**config.mk**
```make
export PLATFORM = asap7
export DESIGN_NAME = fuse_ctrl_in_stim_player
export DESIGN_NICKNAME = d
export VERILOG_FILES = /design/src/rtl/fuse_ctrl_in_stim_player.sv
export SDC_FILE = /design/constraint.sdc
export NUM_CORES = 1
export LEC_CHECK = 0
export ABC_AREA = 1
export BUFFER_PORTS_ARGS = -buffer_cell BUFx2_ASAP7_75t_R
export CAP_MARGIN = 20
export CORE_MARGIN = 1
export CORE_UTILIZATION = 45
export CORNER = BC
export CTS_CLUSTER_SIZE = 28
export DETAILED_ROUTE_END_ITERATION = 12
export PLACE_DENSITY_LB_ADDON = 0.12
export REMOVE_ABC_BUFFERS = 1
export SLEW_MARGIN = 20
export SYNTH_ARGS = -nofsm -noshare
export SYNTH_HDL_FRONTEND = slang
export SYNTH_SLANG_ARGS = --single-unit
```
**constraint.sdc**
```tcl
# times in ps, capacitances in fF
create_clock -name clk_i -period 450 [get_ports clk_i]
set_input_delay 22.5 -clock clk_i [delete_from_list [all_inputs] [get_ports clk_i]]
set_output_delay 22.5 -clock clk_i [all_outputs]
set_load 5 [all_outputs]
```
**src/rtl/fuse_ctrl_in_stim_player.sv**
```systemverilog
// Timed stimulus player: plays a queue of {chan, data, delay} records onto NumChan pin channels.
// Optional macro FUSE_CTRL_IN_LOOP_EN adds loop_i for continuous replay of the queued records.
module fuse_ctrl_in_stim_player #(
  parameter int               NumChan    = 4,
  parameter int               ChanW      = 32,
  parameter int               Depth      = 8,
  parameter int               DlyW       = 16,
  parameter logic [ChanW-1:0] ChanRstVal = '0,
  localparam int              ChanIdxW   = (NumChan > 1) ? $clog2(NumChan) : 1,
  localparam int              PtrW       = $clog2(Depth),
  localparam int              LvlW       = $clog2(Depth) + 1
) (
  input  logic                     clk_i,
  input  logic                     rst_i,
  input  logic                     push_valid_i,
  output logic                     push_ready_o,
  input  logic [ChanIdxW-1:0]      push_chan_i,
  input  logic [ChanW-1:0]         push_data_i,
  input  logic [DlyW-1:0]          push_dly_i,
  input  logic                     start_i,
  input  logic                     abort_i,
`ifdef FUSE_CTRL_IN_LOOP_EN
  input  logic                     loop_i,
`endif
  output logic                     busy_o,
  output logic [LvlW-1:0]          level_o,
  output logic [NumChan*ChanW-1:0] chan_o,
  output logic [NumChan-1:0]       chan_upd_o,
  output logic                     done_o,
  output logic                     err_o
);

  typedef struct packed {
    logic [ChanIdxW-1:0] chan;
    logic [ChanW-1:0]    data;
    logic [DlyW-1:0]     dly;
  } entry_t;

  typedef enum logic [1:0] {
    IDLE = 2'd0,
    LOAD = 2'd1,
    RUN  = 2'd2
  } state_t;

  state_t          state_reg, state_next;
  entry_t          mem [Depth];
  entry_t          head_reg;
  entry_t          wr_entry;
  logic [DlyW-1:0] cnt_reg;
  logic [PtrW-1:0] rd_ptr_reg, wr_ptr_reg;
  logic [LvlW-1:0] level_reg, level_next;
  logic            done_reg, done_next;
  logic            err_reg;
  logic            loop_reg, loop_sel;
  logic            full, empty, pop, repush, chan_ok, push_ok, wr_en, load_en;

`ifdef FUSE_CTRL_IN_LOOP_EN
  assign loop_sel = loop_i;
`else
  assign loop_sel = 1'b0;
`endif

  assign full    = (level_reg == LvlW'(Depth));
  assign empty   = (level_reg == '0);
  assign pop     = (state_reg == RUN) && (cnt_reg == '0);
  // In loop mode the popped record takes the single write slot, so external pushes wait a cycle.
  assign repush  = pop && loop_reg;
  assign chan_ok = (int'(push_chan_i) < NumChan);
  assign push_ready_o = !full && !repush;
  assign push_ok  = push_valid_i && push_ready_o && chan_ok;
  assign wr_en    = push_ok || repush;
  assign wr_entry = repush ? head_reg : {push_chan_i, push_data_i, push_dly_i};
  assign level_next = level_reg + LvlW'(wr_en) - LvlW'(pop);

  always_comb begin
    state_next = state_reg;
    done_next  = 1'b0;
    load_en    = 1'b0;
    case (state_reg)
      IDLE: begin
        if (start_i) begin
          if (!empty) state_next = LOAD;
          else        done_next  = 1'b1;
        end
      end
      LOAD: begin
        load_en    = 1'b1;
        state_next = RUN;
      end
      RUN: begin
        if (pop) begin
          if (level_next != '0) begin
            state_next = LOAD;
          end else begin
            state_next = IDLE;
            done_next  = 1'b1;
          end
        end
      end
      default: state_next = IDLE;
    endcase
  end

  always_ff @(posedge clk_i) begin
    if (rst_i) begin
      state_reg  <= IDLE;
      rd_ptr_reg <= '0;
      wr_ptr_reg <= '0;
      level_reg  <= '0;
      done_reg   <= 1'b0;
      err_reg    <= 1'b0;
      loop_reg   <= 1'b0;
    end else if (abort_i) begin
      state_reg  <= IDLE;
      rd_ptr_reg <= '0;
      wr_ptr_reg <= '0;
      level_reg  <= '0;
      done_reg   <= 1'b0;
      loop_reg   <= 1'b0;
    end else begin
      state_reg <= state_next;
      level_reg <= level_next;
      done_reg  <= done_next;
      if (wr_en) wr_ptr_reg <= wr_ptr_reg + PtrW'(1);
      if (pop)   rd_ptr_reg <= rd_ptr_reg + PtrW'(1);
      if (push_valid_i && !chan_ok) err_reg <= 1'b1;
      if (state_reg == IDLE && start_i) loop_reg <= loop_sel;
    end
  end

  // Queue storage and head/delay registers carry no reset; they are only consumed after a LOAD.
  always_ff @(posedge clk_i) begin
    if (wr_en) mem[wr_ptr_reg] <= wr_entry;
    if (load_en) begin
      head_reg <= mem[rd_ptr_reg];
      cnt_reg  <= mem[rd_ptr_reg].dly;
    end else if (state_reg == RUN && cnt_reg != '0) begin
      cnt_reg <= cnt_reg - DlyW'(1);
    end
  end

  for (genvar gi = 0; gi < NumChan; gi++) begin : g_chan
    logic [ChanW-1:0] val_reg;
    logic             upd_reg;
    logic             hit;

    assign hit = pop && (head_reg.chan == ChanIdxW'(gi));

    always_ff @(posedge clk_i) begin
      if (rst_i || abort_i) begin
        val_reg <= ChanRstVal;
        upd_reg <= 1'b0;
      end else begin
        upd_reg <= hit;
        if (hit) val_reg <= head_reg.data;
      end
    end

    assign chan_o[gi*ChanW +: ChanW] = val_reg;
    assign chan_upd_o[gi]            = upd_reg;
  end

  assign busy_o  = (state_reg != IDLE);
  assign level_o = level_reg;
  assign done_o  = done_reg;
  assign err_o   = err_reg;

endmodule

```
==> results of run 1 <==
## worst reg2reg max path: stages (launching register included)
cell and delay (ps):
DFFHQNx3 82, INVx3 65, BUFx6f 75, BUFx3 31
AO21x1 22, AO21x1 16, AND2x2 15, AO21x1 16
OAI22x1 9
## cell families after synthesis
logic type | Yosys count
other | 1
adders and majority gates | 1
AOI/OAI and AO/OA | 1057
buffers and inverters | 481
and+or+nand+nor | 729
DFF | 598
xor gates and xnor gates | 7
## placed cells by master (no fill, tap or decap), types with 4 or more instances in the layout
master / count
NOR2x1: 78
AND2x2: 42
AO21x1: 440
XOR2x2: 6
OA21x2: 408
BUFx2: 408
BUFx6f: 24
OA211x2: 142
BUFx16f: 32
OAI22x1: 36
OAI21x1: 8
NAND2x1: 530
NAND3x1: 4
NOR2x2: 7
AO221x1: 8
AND3x1: 44
BUFx8: 5
BUFx12: 9
INVx1: 261
BUFx3: 22
AOI21x1: 9
BUFx4f: 6
NAND2x2: 14
DFFHQNx1: 596
## power breakdown
group          total [uW]  switching (uW)  internal, uW
clock network        1660             722           942
registers            2460             152          2310
logic                 629             281           347
## final cells by class
type / instances / area, um^2
fill: 4308 / 408
sequential: 598 / 174
inverter: 264 / 11.6
timing repair buffer: 450 / 35.2
tie: 1 / 0.0437
clock inverter: 2 / 0.423
multi-input combinational: 1794 / 173
clock buffer: 59 / 15.2
tap: 266 / 7.76
## through the flow
stage               std cells  area, um^2
floorplan                2657         359
global placement         3163         387
detailed placement       3163         387
CTS                      3433         417
global route             3434         418
finish                   3434         418
## what timing repair did
action | CTS | global route
hold buffers | 209 | 1
endpoints found under the hold margin | 402 | 1
setup buffers | 0 | 0
## metal layers
| layer | track usage [%] | part of all wire [%] |
|---|---|---|
| M7 | 0 | 0 |
| M6 | 0 | 0 |
| M5 | 1.70 | 2.2 |
| M4 | 1.49 | 6.3 |
| M3 | 19.9 | 47 |
| M2 | 25.4 | 44 |
## worst max path at each step
stage	startpoint	to	slack (ps)	cells past startpoint
2_1_floorplan	flip-flop	cnt_reg[2]$_DFFE_PP_	-882	6
3_3_place_gp	cnt_reg[0]$_DFFE_PP_	done_o$_SDFF_PP0_	120	13
3_5_place_dp	cnt_reg[0]$_DFFE_PP_	done_o$_SDFF_PP0_	117	13
4_1_cts	cnt_reg[0]$_DFFE_PP_	done_o$_SDFF_PP0_	116	13
5_1_grt	flip-flop	head_reg[34]$_DFFE_PP_	96	8
6_report	flip-flop	head_reg[35]$_DFFE_PP_	103	8
==> impl_metrics.toml, run 1 <==
[setup_path]
rrSetupSlack_ps = 103
cp_slowest_stage_delay_ps = 82
crit_chain = "INVx3 > BUFx6f > BUFx3 > AO21x1 > AO21x1 > AND2x2 > AO21x1 > OAI22x1"
worstRegToRegCells = 8
slowest_stage = "DFFHQNx3"
critPathLaunchType = "flip-flop"
reg2reg_to = "head_reg[35]$_DFFE_PP_"
cp_num_buf_inv = 3
endpoint_kind = "flip-flop"
crit_top_cell = "AO21x1"
crit_type = "flip-flop to flip-flop"
cp.arrival_ps = 401
critPathMaxFanout = 51
cp_data_required_time_ps = 504
cp_top_family = "buffers and inverters"

[sta]
hold_ws_ps = 7.30
rsz0062_at_grt = "no"
tightest_slew_ps = 219
tns_ps = 0
slew_headroom_pct = 31.7
slew_violations = 0
setup_ws_ps = 103
period_minus_slack_ps = 347
period_share_pct = 77.1
finalHoldViolCount = 0
fmax_ghz = 2.88
worst_clock_skew_ps = 8.00
finalSetupViolCount = 0

[layout]
fin_nets = 3199
drive_above_1_share_pct = 35.9
fin_util_pct = 50.6
largest_reg_flops = 400
areaGrowthSynthToFinish_pct = 11.0
diodes = 0

[synth]
ys_seq_area_share_pct = 46.4
synth_compound_gate_area_share_pct = 28.2
synth_ff_type = "DFFHQNx1"
synth-simple-area-share_pct = 17.3
synthTopCellsByArea = "DFFHQNx1 46%, NAND2x1 12%, OA21x2 11%"
ys_seq_elements = 598
synthAdderAreaFrac_pct = 0.0543
synthesis.area_um2 = 376
synth_commonest_cells = "598 x DFFHQNx1, 533 x NAND2x1, 440 x AO21x1"
synth.top_cell.area_share_pct = 46.4
synth_xor_area_share_pct = 0.298
synth_area_leader_cell = "DFFHQNx1"
yosysMostFrequentCell = "DFFHQNx1"
synthArstFlopShare_pct = 0
ys_types = 35
synth_comb_area_leader = "compound AO/OA/AOI/OAI gates"
syn_avg_cell_area_um2 = 0.131
syn_inst = 2874
yosys_warnings = 1

[routing]
route.m4.wl_um = 507
via_count = 25500
route.m3.wl_um = 3820
via_per_inst = 7.43
initialDrtViolationCount = 529
drt_drc_violations_left = 0
wl_um = 8080
drt.antenna.violating_nets = 0
routedWlPerCell_um = 2.35
wl_m2_um = 3570
first_pass_iters = 6

[hold_path]
whs_path_depth = 5
hold_path_class = "input pin to flip-flop"
hold_start = "push_data_i[30]"
holdPathEnd = "mem[7][46]$_DFFE_PP_"

[floorplan]
core_area_um2 = 825
num_rows = 106
pin_count = 195
die_h_um = 30.9
die_area_um2 = 956
die_width_um = 30.9
initial_core_util_pct = 45.6

[place]
detailed_place_hpwl_um = 4700
post-place-ws_ps = 117
place_congestion = 0.552
io_buffers = 193

[global_route]
grt_pass1_vias = 23500
grt_pass1_wl_um = 12500
track_usage_pct = 9.98
grt_max_degree = 105
grt.overflow.total = 0

[power]
ir_worst_vdd_mv = 4.35
p_per_area_nw_per_um2 = 11400
finalPower_uw = 4760
leakage_uw = 0.283

[flow_run]
max_cap_viol_count = 0

[cts]
cts_sinks = 598
cts_buffers = 34
clkTransAtPathRegs_ps = 14
ctsResizeCount = 0
htreeDepth = 2
cts_buffer_depth = 3
cts_tree = "done"
cts_root_buf = "BUFx8"
clkLatencyLatePin_ps = 72

[status]
status = "completed"
Note: power is estimated with default switching activity, not from simulation.
==> run 2, diff against run 1 <==
--- a/config.mk
+++ b/config.mk
@@ -5,7 +5,7 @@
 export SDC_FILE = /design/constraint.sdc
 export NUM_CORES = 1
 export LEC_CHECK = 0
-export ABC_AREA = 1
+export ABC_AREA = 0
 export BUFFER_PORTS_ARGS = -buffer_cell BUFx2_ASAP7_75t_R
 export CAP_MARGIN = 20
 export CORE_MARGIN = 1
==> constraint.sdc (replaced) <==
# times in ps, capacitances in fF
create_clock -name clk_i -period 280 [get_ports clk_i]
set_input_delay 14 -clock clk_i [delete_from_list [all_inputs] [get_ports clk_i]]
set_output_delay 14 -clock clk_i [all_outputs]
set_load 5 [all_outputs]
==> run 2 against run 1 <==
Effect of this change: the run now ends with negative setup slack unresolved; via count up 1.4%; cell count increased by 7.3%; routed wire length is 2.7% lower; sequential power up 61%; power increased by 60%; synthesized cell count rose by 3.9%; first-iteration DRC count is 32% higher; sequential cell count is the same; clock skew grew 2.8 ps; area after synthesis rose by 0.42%; non-clock buffer count increased by 150; worst hold slack lost 2.7 ps; critical endpoint is now done_o$_SDFF_PP0_; largest power group unchanged; highest routed layer unchanged.
==> impl_metrics.toml, run 2 <==
[layout]
areaGrowthSynthToFinish_pct = 14.1
largest_reg_flops = 400
fill_cells = 4366
fin_nets = 3446
ff_latch_area_um2 = 174
multiInputGateArea_um2 = 169
diodes = 0
final_common_cell = "DFFHQNx1"
drive_above_1_share_pct = 32.2
mostFrequentLayoutCells = "596 x DFFHQNx1, 491 x BUFx2, 414 x AO21x1"

[hold_path]
hold_start = "push_data_i[6]"
hold_path_class = "input pin to flip-flop"
whs_path_depth = 6
holdPathEnd = "mem[3][22]$_DFFE_PP_"

[setup_path]
cp_data_required_time_ps = 353
endpoint_kind = "flip-flop"
rrSetupSlack_ps = -8
slowest_stage = "DFFHQNx1"
cp_num_buf_inv = 0
cp_top_family = "simple AND/OR/NAND/NOR gates"
reg2reg_to = "done_o$_SDFF_PP0_"
crit_chain = "AND4x2 > NAND3x2 > OR3x2 > NOR2x1 > OAI21x1 > FAx1 > XNOR2x2 > XNOR2x2 > OR3x1 > OR3x1 > AOI211x1 > OA211x2"
cp_slowest_stage_delay_ps = 41
worstSetupPathDepth = 12
crit_type = "flip-flop to flip-flop"
critPathMaxFanout = 3
worstRegToRegCells = 12
critPathLaunchType = "flip-flop"
regToRegStartpoint = "cnt_reg[5]$_DFFE_PP_"
cp.arrival_ps = 361

[sta]
rsz0062_at_grt = "yes"
slew_violations = 0
period_minus_slack_ps = 288
fmax_ghz = 3.47
tns_ps = -8.42
slew_headroom_pct = 52.7
worst_clock_skew_ps = 10.8
tightest_slew_ps = 151
finalHoldViolCount = 0
finalSetupViolCount = 1
setup_ws_ps = -8.42
period_share_pct = 103

[cts]
cts_root_buf = "BUFx8"
clkLatencyLatePin_ps = 83
clkTransAtPathRegs_ps = 16
cts_buffers = 31
cts_sinks = 598
cts_tree = "done"
htreeDepth = 1
cts_buffer_depth = 3

[synth]
syn_avg_cell_area_um2 = 0.127
ys_seq_area_share_pct = 46.2
ys_types = 32
synth.top_cell.area_share_pct = 46.2
synth_ff_type = "DFFHQNx1"
synth_area_leader_cell = "DFFHQNx1"
syn_inst = 2985
yosys_warnings = 1
synth_commonest_cells = "598 x DFFHQNx1, 414 x AO21x1, 379 x INVx1"
synthesis.area_um2 = 378
yosysMostFrequentCell = "DFFHQNx1"
ys_seq_elements = 598
synthArstFlopShare_pct = 0
synthTopCellsByArea = "DFFHQNx1 46%, OA211x2 9.8%, AO21x1 9.6%"

[routing]
route.m4.wl_um = 561
wl_m2_um = 3370
routedWlPerCell_um = 2.13
drt_drc_violations_left = 0
route.m3.wl_um = 3790
via_count = 25900
first_pass_iters = 4
via_per_inst = 7.02
drt.antenna.violating_nets = 0
initialDrtViolationCount = 699
wl_um = 7850

[power]
leakage_uw = 0.294
p_per_area_nw_per_um2 = 17600
ir_worst_vdd_mv = 9.08
finalPower_uw = 7590

[floorplan]
die_area_um2 = 959
die_width_um = 31.0
die_h_um = 31.0
core_area_um2 = 836
pin_count = 195
initial_core_util_pct = 45.2
num_rows = 107

[status]
status = "finished, violations left"
violations = "negative setup slack"

[global_route]
grt_pass1_wl_um = 12200
track_usage_pct = 9.52
grt_pass1_vias = 23800
grt.overflow.total = 0
grt_max_degree = 70

[place]
io_buffers = 193
detailed_place_hpwl_um = 4790
place_congestion = 0.556

[flow_run]
max_cap_viol_count = 0
[run 2: how the worst max path moves through the flow]
stage | slack [ps] | end | start
global route | -19 | done_o$_SDFF_PP0_ | cnt_reg[5]$_DFFE_PP_
CTS | -7 | done_o$_SDFF_PP0_ | cnt_reg[5]$_DFFE_PP_
finish | -8 | done_o$_SDFF_PP0_ | cnt_reg[5]$_DFFE_PP_
detailed placement | -29 | done_o$_SDFF_PP0_ | cnt_reg[12]$_DFFE_PP_
floorplan | -974 | cnt_reg[7]$_DFFE_PP_ | flip-flop
global placement | -26 | done_o$_SDFF_PP0_ | cnt_reg[12]$_DFFE_PP_
[run 2: logic make-up (layout without fill, tap and decap cells)]
group                    count (synthesis)  in the layout  share of synthesized area (%)
adder cells (fa/ha/maj)                  1              1                         0.0540
XOR/XNOR                                11             11                          0.467
AND/OR/NAND/NOR                        953            953                           22.2
flip-flops                             598            598                           46.2
AO/OA/AOI/OAI                          814            814                           21.8
buffers and inverters                  607           1037                           9.30
other                                    1              1                         0.0116
[run 2: stage by stage]
stage | utilization (%) | area [um^2] | setup slack [ps] | hold slack, ps | instances
floorplan | - | 359 | -974 | 17.6 | 2757
global placement | 47.2 | 394 | -25.6 | 39.0 | 3323
global route | 51.5 | 431 | -19.1 | 0.511 | 3683
detailed placement | 47.2 | 394 | -29.1 | 39.0 | 3323
CTS | 51.4 | 430 | -7.41 | 0.0387 | 3676
finish | 51.5 | 431 | -8.42 | 4.60 | 3683
[run 2: worst reg2reg max path, delay by kind of cell, from the launching register on]
| kind | cells | stage delay, ps |
|---|---|---|
| xor+xnor | 2 | 50 |
| fa+ha+maj | 1 | 20 |
| simple gates | 6 | 127 |
| flops | 1 | 41 |
| compound gates | 3 | 41 |
[run 2: where the power goes]
group / internal [uW] / switching (uW)
sequential: 3750 / 213
combinational: 623 / 475
clock: 1370 / 1160
[run 2: cell type report]
class	instances	area share, %
tap	268	1.81
tie	1	0.0101
timing repair buffer	600	11.4
clock inverter	8	0.189
sequential	598	40.5
clock buffer	50	3.08
multi-input combinational	1779	39.1
inverter	379	3.85
[run 2: timing repair]
item                                    CTS  global route
hold buffers                            291             2
resized for setup                         4             9
cloned                                    0             4
endpoints found under the setup margin    1            11
setup buffers                             4             1
pin swaps                                10             3
hold endpoints to repair                412             4
[run 2: metal layers]
layer,global-route usage (%),share of wire [%],up-vias
M7,0,0,-
M6,0,0,0
M5,1.17,1.6,0
M4,1.38,7.1,161
M3,20.0,48,1147
M2,23.5,43,14000
M1,-,-,10500
==> run 3, diff against run 2 <==
--- a/config.mk
+++ b/config.mk
@@ -13,7 +13,7 @@
 export CORNER = BC
 export CTS_CLUSTER_SIZE = 28
 export DETAILED_ROUTE_END_ITERATION = 12
-export PLACE_DENSITY_LB_ADDON = 0.12
+export PLACE_DENSITY_LB_ADDON = 0.1
 export REMOVE_ABC_BUFFERS = 1
 export SLEW_MARGIN = 20
 export SYNTH_ARGS = -nofsm -noshare
==> run 3 against run 2 <==
Effect of this change: the run still ends with negative setup slack unresolved; utilization decreased by 0.55 points; clock power increased by 2%; clock skew decreased by 2.6 ps; maximum frequency decreased by 1.7%; first-iteration DRC count decreased by 6.3%; routed wire length increased by 0.78%; setup slack got worse by 5.0 ps; critical path type unchanged; critical endpoint unchanged.
==> impl_metrics.toml, run 3 (synthesis results as in run 2) <==
[status]
status = "finished, violations left"
violations = "negative setup slack"

[layout]
diodes = 0
final_common_cell = "DFFHQNx1"
multiInputGateArea_um2 = 169
largest_reg_flops = 400
drive_above_1_share_pct = 31.2
fill_cells = 4377
areaGrowthSynthToFinish_pct = 12.9
stdcell_count = 3636
fin_nets = 3400
mostFrequentLayoutCells = "596 x DFFHQNx1, 456 x BUFx2, 414 x AO21x1"
ff_latch_area_um2 = 174
fin_util_pct = 51.0

[setup_path]
critPathLaunchType = "flip-flop"
cp.arrival_ps = 356
crit_chain = "AND4x2 > NAND3x2 > OR3x1 > AND2x2 > OAI21x1 > FAx1 > XNOR2x2 > XNOR2x2 > OR3x1 > OR3x1 > AOI211x1 > OA211x2"
crit_type = "flip-flop to flip-flop"
worstRegToRegCells = 12
crit_top_cell = "OR3x1"
cp_data_required_time_ps = 342
endpoint_kind = "flip-flop"
slowest_stage = "DFFHQNx1"
cp_slowest_stage_delay_ps = 42
critPathMaxFanout = 3

[flow_run]
max_cap_viol_count = 0

[power]
p_per_area_nw_per_um2 = 17900
p_switching_uw = 1850
seqPwrFrac_pct = 52.0
comb_power_share_pct = 14.3
p_sw_share_pct = 24.2
clockPowerShare_pct = 33.7
leakage_uw = 0.288
ir_worst_vdd_mv = 7.31
intPower_uw = 5780

[hold_path]
hold_path_class = "input pin to flip-flop"
whs_path_depth = 5

[cts]
cts_sinks = 598
clkTransAtPathRegs_ps = 15
cts_root_buf = "BUFx8"
cts_tree = "done"
clkLatencyLatePin_ps = 72
cts_buffer_depth = 3
htreeDepth = 2
cts_buffers = 34

[routing]
wl_um = 7920
routedWlPerCell_um = 2.18
first_pass_iters = 6
drt_drc_violations_left = 0
drt.antenna.violating_nets = 0
via_per_inst = 7.06
via_count = 25700
initialDrtViolationCount = 655

[floorplan]
die_width_um = 31.0
initial_core_util_pct = 45.2
pin_count = 195
die_area_um2 = 959
num_rows = 107
die_h_um = 31.0
core_area_um2 = 836

[place]
post-place-ws_ps = -26.0
io_buffers = 193
detailed_place_hpwl_um = 4830
place_congestion = 0.549
placed_cells = 3317

[sta]
tightest_slew_ps = 120
finalSetupViolCount = 1
period_minus_slack_ps = 293
setup_ws_ps = -13.5
finalHoldViolCount = 0
rsz0062_at_grt = "yes"
slew_violations = 0
slew_headroom_pct = 62.6
worst_clock_skew_ps = 8.21
hold_ws_ps = 4.21
tns_ps = -13.5
fmax_ghz = 3.41
period_share_pct = 105

[global_route]
gr-usage-m3_pct = 19.7
m4_usage_pct = 1.81
busiest_layer = "M2"
track_usage_pct = 9.72
grt.overflow.total = 0
grt_pass1_vias = 23900
grt_pass1_wl_um = 12300
grt_use_m2_pct = 24.1
grt_max_degree = 70
## run 3: changes by cell type in the layout (fill, tap and decap cells not counted), moves of 3 or more
cell    previous run  this run
BUFx2            491       456
BUFx24             9         5
BUFx3             77        69
BUFx4f             8         5
BUFx6f            26        30
## run 3: per-stage QoR
step | power, uW | area, um^2
floorplan | 4900 | 359
global placement | 5050 | 393
detailed placement | 5060 | 393
CTS | 7660 | 426
global route | 7820 | 426
finish | 7630 | 426
## run 3: path summary, 6_finish.rpt
path                                            from                   end  slack [ps]
worst max-delay path            cnt_reg[5]$_DFFE_PP_     done_o$_SDFF_PP0_         -13
worst min-delay path                  push_dly_i[11]  mem[7][11]$_DFFE_PP_           4
worst max register to register  cnt_reg[5]$_DFFE_PP_     done_o$_SDFF_PP0_         -13
worst min register to register   mem[6][7]$_DFFE_PP_   mem[6][7]$_DFFE_PP_          45
## run 3: power by group through the flow
stage	logic (uW)	registers, uW	clock network [uW]
2_1_floorplan	829	4070	0
3_5_place_dp	988	4080	0
6_report	1090	3960	2570
5_1_grt	1150	3980	2690
4_1_cts	1090	3970	2600
3_3_place_gp	979	4070	0
## run 3: repair_timing
item,CTS,global route
hold buffers,256,0
gates cloned,0,0
pin swaps,8,4
setup buffers,1,3
endpoints found under the hold margin,413,0
gates resized for setup,1,3
setup endpoints to repair,1,22
## run 3: routing by layer
layer | up-vias | wire length (um)
M1 | 10400 | -
M2 | 14000 | 3410
M5 | 0 | 170
M6 | 0 | 0
M7 | - | 0
M4 | 176 | 558
M3 | 1074 | 3780
## run 3: worst max-delay path: cells and delay by family, from the launching register on
kind            cells  cell delay (ps)
compound gates      3               41
xor+xnor            2               50
fa+ha+maj           1               18
flops               1               42
simple gates        6              133
## run 3: cell type report
type	instances	share of cell area, %
inverter	379	3.89
clock buffer	55	3.30
multi-input combinational	1779	39.6
clock inverter	5	0.127
tie	1	0.0103
sequential	598	40.9
timing repair buffer	551	10.4
tap	268	1.83
